<file path="src/rtl/dcache.sv">
// dcache: direct-mapped, write-through, no-write-allocate data cache.
// Sits between the MEM-stage data port and word-addressed backing memory.
// Read hits return data combinationally. Read misses refill a 4-word line
// through a request/ack handshake. All writes go straight to memory.
// Optional read hit/miss counters are built when DCACHE_STATS_EN is defined;
// without it hit_count and miss_count are tied to zero.
module dcache #(
  parameter int LINES      = 16,
  parameter int INDEX_BITS = 4
) (
  input  logic        clk,
  input  logic        reset,
  input  logic        cpu_enable,
  input  logic        cpu_read,
  input  logic        cpu_write,
  input  logic [31:0] cpu_addr,
  input  logic [31:0] cpu_wdata,
  output logic [31:0] cpu_rdata,
  output logic        stall,
  output logic        mem_req,
  output logic        mem_we,
  output logic [31:0] mem_addr,
  output logic [31:0] mem_wdata,
  input  logic [31:0] mem_rdata,
  input  logic        mem_ack,
  output logic [31:0] hit_count,
  output logic [31:0] miss_count
);

  localparam int TAG_W = 28 - INDEX_BITS;
  localparam int WORDS = LINES * 4;

  typedef enum logic [1:0] {IDLE, REFILL, WRITE, DONE} state_t;

  state_t state_reg;
  state_t state_next;

  // Per-line storage; data is flattened as {index, word offset}.
  logic [LINES-1:0] valid_reg;
  logic [TAG_W-1:0] tag_mem  [0:LINES-1];
  logic [31:0]      data_mem [0:WORDS-1];

  // Latched access: line base for refills, full word address for writes.
  logic [31:2] addr_reg;
  logic [31:0] data_reg;
  logic [1:0]  k_reg;

  // Address decode of the live CPU access.
  logic [INDEX_BITS-1:0] cpu_index;
  logic [TAG_W-1:0]      cpu_tag;
  logic [1:0]            cpu_off;
  logic                  cpu_hit;
  logic                  is_read;
  logic                  is_write;

  // Address decode of the latched access.
  logic [INDEX_BITS-1:0] lat_index;
  logic [TAG_W-1:0]      lat_tag;
  logic                  lat_hit;

  // Byte-lane bits never matter to a word cache.
  logic unused_byte_bits;
  assign unused_byte_bits = &{1'b0, cpu_addr[1:0]};

  assign cpu_index = cpu_addr[4 +: INDEX_BITS];
  assign cpu_tag   = cpu_addr[31 -: TAG_W];
  assign cpu_off   = cpu_addr[3:2];
  assign cpu_hit   = valid_reg[cpu_index] && (tag_mem[cpu_index] == cpu_tag);

  // A store wins over a load when both are requested.
  assign is_write = cpu_enable & cpu_write;
  assign is_read  = cpu_enable & cpu_read & ~cpu_write;

  assign lat_index = addr_reg[4 +: INDEX_BITS];
  assign lat_tag   = addr_reg[31 -: TAG_W];
  assign lat_hit   = valid_reg[lat_index] && (tag_mem[lat_index] == lat_tag);

  // State register.
  always_ff @(posedge clk or posedge reset) begin
    if (reset) begin
      state_reg <= IDLE;
    end else begin
      state_reg <= state_next;
    end
  end

  // Next-state logic.
  always_comb begin
    state_next = state_reg;
    case (state_reg)
      IDLE: begin
        if (is_write) begin
          state_next = WRITE;
        end else if (is_read && !cpu_hit) begin
          state_next = REFILL;
        end
      end
      REFILL: begin
        if (mem_ack && (k_reg == 2'd3)) begin
          state_next = IDLE;
        end
      end
      WRITE: begin
        if (mem_ack) begin
          state_next = DONE;
        end
      end
      DONE: begin
        state_next = IDLE;
      end
      default: begin
        state_next = IDLE;
      end
    endcase
  end

  // Outputs depend only on state, latched registers and CPU inputs, never on mem_ack.
  always_comb begin
    stall     = 1'b0;
    mem_req   = 1'b0;
    mem_we    = 1'b0;
    mem_addr  = 32'd0;
    mem_wdata = 32'd0;
    cpu_rdata = 32'd0;
    case (state_reg)
      IDLE: begin
        if (is_write || (is_read && !cpu_hit)) begin
          stall = 1'b1;
        end
        if (is_read && cpu_hit) begin
          cpu_rdata = data_mem[{cpu_index, cpu_off}];
        end
      end
      REFILL: begin
        stall    = 1'b1;
        mem_req  = 1'b1;
        mem_addr = {addr_reg[31:4], k_reg, 2'b00};
      end
      WRITE: begin
        stall     = 1'b1;
        mem_req   = 1'b1;
        mem_we    = 1'b1;
        mem_addr  = {addr_reg, 2'b00};
        mem_wdata = data_reg;
      end
      DONE: begin
        stall = 1'b0;
      end
      default: begin
        stall = 1'b0;
      end
    endcase
  end

  // Control registers: latch the access, track the refill word, manage valid bits.
  always_ff @(posedge clk or posedge reset) begin
    if (reset) begin
      valid_reg <= '0;
      addr_reg  <= '0;
      data_reg  <= '0;
      k_reg     <= 2'd0;
    end else begin
      case (state_reg)
        IDLE: begin
          if (is_write) begin
            addr_reg <= cpu_addr[31:2];
            data_reg <= cpu_wdata;
          end else if (is_read && !cpu_hit) begin
            // The resident line is about to be overwritten word by word.
            addr_reg             <= {cpu_addr[31:4], 2'b00};
            k_reg                <= 2'd0;
            valid_reg[cpu_index] <= 1'b0;
          end
        end
        REFILL: begin
          if (mem_ack) begin
            k_reg <= k_reg + 2'd1;
            if (k_reg == 2'd3) begin
              valid_reg[lat_index] <= 1'b1;
            end
          end
        end
        default: begin
        end
      endcase
    end
  end

  // Tag and data arrays: refill words, final tag write, and write-through update on hit.
  always_ff @(posedge clk) begin
    if ((state_reg == REFILL) && mem_ack) begin
      data_mem[{lat_index, k_reg}] <= mem_rdata;
      if (k_reg == 2'd3) begin
        tag_mem[lat_index] <= lat_tag;
      end
    end else if ((state_reg == WRITE) && mem_ack && lat_hit) begin
      data_mem[{lat_index, addr_reg[3:2]}] <= data_reg;
    end
  end

`ifdef DCACHE_STATS_EN
  logic [31:0] hit_reg;
  logic [31:0] miss_reg;
  logic        hit_event;
  logic        miss_event;

  assign hit_event  = (state_reg == IDLE) && is_read && cpu_hit;
  assign miss_event = (state_reg == IDLE) && is_read && !cpu_hit;

  // Read hit/miss statistics, free-running and wrapping.
  always_ff @(posedge clk or posedge reset) begin
    if (reset) begin
      hit_reg  <= 32'd0;
      miss_reg <= 32'd0;
    end else begin
      if (hit_event) begin
        hit_reg <= hit_reg + 32'd1;
      end
      if (miss_event) begin
        miss_reg <= miss_reg + 32'd1;
      end
    end
  end

  assign hit_count  = hit_reg;
  assign miss_count = miss_reg;
`else
  assign hit_count  = 32'd0;
  assign miss_count = 32'd0;
`endif

endmodule

</file>
<file path="config.mk">
export PLATFORM = ihp-sg13g2
export DESIGN_NAME = dcache
export DESIGN_NICKNAME = d
export VERILOG_FILES = /design/src/rtl/dcache.sv
export SDC_FILE = /design/constraint.sdc
export NUM_CORES = 2
export LEC_CHECK = 0
export BUFFER_PORTS_ARGS = -buffer_cell sg13g2_buf_1
export CORE_AREA = 20 20 658 661
export DETAILED_ROUTE_END_ITERATION = 12
export DIE_AREA = 0 0 678 681
export MAX_ROUTING_LAYER = Metal4
export PLACE_DENSITY = 0.74
export SYNTH_ARGS = -nofsm -noshare
export SYNTH_HDL_FRONTEND = slang
export SYNTH_SLANG_ARGS = --single-unit
</file>
<file path="constraint.sdc">
create_clock -name clk -period 2.1 [get_ports clk]
set_input_delay 0.105 -clock clk [delete_from_list [all_inputs] [get_ports clk]]
set_output_delay 0.105 -clock clk [all_outputs]
set_load 0.05 [all_outputs]
</file>
==> summary.txt <==
Place
  • DP Cell Count: between 10,000 and 15,000
  • Placer congestion estimate: between 0.6 and 0.7
  • Pre-CTS worst setup slack: -1.37 ns
  • Quantity of I/O buffers inserted on ports: about 200
  • Placed wire-length estimate: approximately 410,000 µm

Setup path
  • CP Capture Type: flop
  • Critical path fanouts, max: 8
  • Required time of the critical path: about 2.4 ns
  • WP data arrival: around 3.4 ns
  • Type of element launching the critical path: flop
  • Critical path type: reg -> reg

STA
  • Layout Skew: between 0.02 and 0.025 ns
  • RSZ-0062 raised after global routing: true
  • Worst setup slack after layout: -0.984 ns
  • Setup_tns: -1755.98 ns
  • Max-fanout violation count: 1
  • Number of failing hold endpoints at the final stage: 0
  • Final Critical Period: approximately 3 ns
  • Remaining max-slew budget at the tightest pin: roughly 70%
  • Post-route clock period utilization: 147%
  • Achievable frequency: 324 MHz
  • Count of pins over their slew limit: 0
  • Slew at the pin with the worst max-slew slack: between 0.7 and 0.8 ns
  • Final setup violation count: 2,170

Global routing
  • Initial antenna violation count: 1
  • Pin count of the biggest net entering global routing: 17
  • Vias in the first global route: about 85,000
  • Overflow left after global routing: 0
  • Global routing usage summed across all routing layers: 20.4%
  • Wire length of the first global-routing pass: a little under 800,000 µm

Power and ir drop
  • PnR Total Power: about 160 mW
  • PD cells: between 500 and 600 mW/mm²
  • Cell leakage power: 9990 nW
  • Maximum resistive drop on vdd: between 10 and 15 mV

Clock network
  • CTS tree: built
  • Clock transition at path regs: ~0.030 ns
  • Clock insertion delay at the later pin of the skew report: ~0.48 ns
  • Library cell used as clock root buffer: sg13g2_buf_16
  • Num CTS Buffers: around 400
  • Buffer levels on the longest clock path: 4
  • H-tree Lvls: 6
  • Sink count of the clock tree: between 2,000 and 3,000

Logic synthesis
  • Mean post-synth cell area: approximately 28 µm²
  • Post-synthesis sequential area ratio: a little over half
  • Cell count after synthesis: between 7,000 and 8,000
  • Cell accounting for the most synthesized area: sg13g2_dfrbpq_1
  • Ranking of synthesized cells by instance count: sg13g2_mux2_1 (2,648), sg13g2_dfrbpq_1 (2,514), sg13g2_mux4_1 (697)
  • Top_reg_cell synth: sg13g2_dfrbpq_1
  • Yosys reg bits: 2,514
  • Count of cell types in the netlist: 35
  • Post-synthesis instance area: ~0.23 mm²
  • Top post-synthesis cells by area: sg13g2_dfrbpq_1 (54%), sg13g2_mux2_1 (21%), sg13g2_mux4_1 (12%), sg13g2_buf_8 (3.5%), sg13g2_buf_16 (2.6%)
  • Ys Warns: 1
  • Most numerous cell in the Yosys netlist: sg13g2_mux2_1
  • Area share of the largest cell type after synthesis: between 50% and 60%

Routing
  • Starting DRT DRC Count: 5,141
  • Metal4 routed wirelength: between 20,000 and 25,000 µm
  • Total wirelength of the detailed-routed design: 563,000 µm
  • Count of TritonRoute iterations in the first routing pass: 5
  • Amount of wire on Metal3 after detailed routing: 253,000 µm
  • Average routed wire per standard cell: 44.7 µm
  • Average vias per placed instance: around 6.5
  • DRT antenna net count: 0
  • Metal2 routed wirelength after detailed routing: between 200,000 and 300,000 µm
  • DRC: 0
  • Via count: a little over 80,000

Finish
  • Layout cell share with drive strength beyond 1: roughly 16%
  • Layout overhead on the synthesized area: 29.4%
  • Number of filler instances in the final layout: ~15,000
  • Final net count: ~13,000
  • Non-Filler Instances: 12,604
  • Antenna diodes: 0
  • Max reg flops: slightly above 2,000

Floorplan
  • Chip Height: slightly below 700 µm
  • Area enclosed by the die boundary: between 0.4 and 0.5 mm²
  • FP Rows: approximately 170
  • Core ar.: approximately 0.40 mm²
  • Tapcell Cnt: 0
  • Die span in x: about 680 µm
  • Starting Density: roughly 56%
  • Io pins: about 270

Outcome
  • Violated checks: max-fanout violations, negative setup slack
  • Status: finished with violations

Flow run
  • Count of max-cap constraint violations: 0

Hold path
  • Class of the tightest hold or removal check: in -> reg
-- cell families after synthesis --
family | share of synthesized area [%]
buf+inv | 8.56
simple gates | 2.01
flops | 54.2
other cells | 0.00639
compound gates | 2.06
mux | 32.9
xor+xnor | 0.249
-- area by class of cell --
type / count / area, µm² / area share (%)
Multi-Input combinational cell: 4366 / 84700 / 28.8
Inverter: 65 / 361 / 0.123
Clock buffer: 402 / 18200 / 6.21
Timing Repair Buffer: 2759 / 49300 / 16.8
Tie cell: 2498 / 18100 / 6.17
Sequential cell: 2514 / 123000 / 41.9
-- power by group --
part	internal [mW]	total (mW)	switching, mW
clock network	27.9	42.7	14.9
logic	16.4	27.6	11.2
registers	81.7	86.3	4.61
-- layer usage --
| layer | vias to the layer above | global-route usage (%) | part of all wire (%) |
|---|---|---|---|
| Metal1 | 39035 | - | - |
| Metal2 | 39862 | 34.6 | 51 |
| Metal3 | 2524 | 24.6 | 45 |
| Metal4 | 0 | 0.856 | 4.4 |
| Metal5 | - | - | 0 |
-- worst paths after layout --
path / slack [ns] / cells after the start / startpoint / end
setup / recovery: -0.98 / 16 / addr_reg[4] / data_mem[9][20]
hold / removal: 0.13 / 5 / mem_rdata[18] / data_mem[22][18]
setup reg to reg: -0.98 / 16 / addr_reg[4] / data_mem[9][20]
hold reg to reg: 0.31 / 1 / data_mem[47][25] / data_mem[47][25]
max in group asynchronous: 1.27 / 4 / reset / data_reg[25]
min in group asynchronous: 0.28 / 2 / reset / data_reg[21]
-- through the flow --
stage | cell area [µm²] | utilization (%) | hold slack (ns)
finish | 294000 | 72.6 | 0.134
floorplan | 245000 | - | 0.223
CTS | 286000 | 70.5 | 0.00110
global route | 294000 | 72.6 | 0.00879
global placement | 262000 | 64.7 | 0.292
detailed placement | 262000 | 64.7 | 0.296
-- cells in the final DEF, fill, tap and decap left out, types with 51 or more instances in the layout --
cell,n
sg13g2_buf_16,859
sg13g2_buf_1,1142
sg13g2_nand4_1,51
sg13g2_nand2_1,156
sg13g2_nor2_1,75
sg13g2_inv_1,63
sg13g2_tiehi,2432
sg13g2_buf_8,558
sg13g2_a22oi_1,280
sg13g2_and2_1,95
sg13g2_dfrbpq_1,2511
sg13g2_tielo,66
sg13g2_buf_2,328
sg13g2_o21ai_1,98
sg13g2_mux2_1,2628
sg13g2_dlygate4sd3_1,81
sg13g2_mux4_1,697
sg13g2_buf_4,193
-- critical path: stages, from the launching register on --
cell and delay, ns:
sg13g2_dfrbpq_2 0.20, sg13g2_buf_8 0.09, sg13g2_buf_16 0.08, sg13g2_buf_8 0.07, sg13g2_mux4_1 0.24, sg13g2_mux4_1 0.22, sg13g2_xnor2_1 0.16, sg13g2_nand2_2 0.13
sg13g2_nor4_2 0.27, sg13g2_nand4_1 0.32, sg13g2_buf_8 0.21, sg13g2_buf_16 0.12, sg13g2_buf_16 0.08, sg13g2_o21ai_1 0.23, sg13g2_buf_4 0.22, sg13g2_buf_16 0.11
sg13g2_mux2_1 0.17
-- timing repair --
action | CTS | global route
gates cloned | 0 | 0
endpoints found under the setup margin | 2181 | 2229
pin swaps | 55 | 61
resized for setup | 294 | 517
setup buffers | 95 | 153
endpoints found under the hold margin | 128 | 0
hold buffers | 81 | 0
No activity file was read; power rests on OpenSTA's default activity.
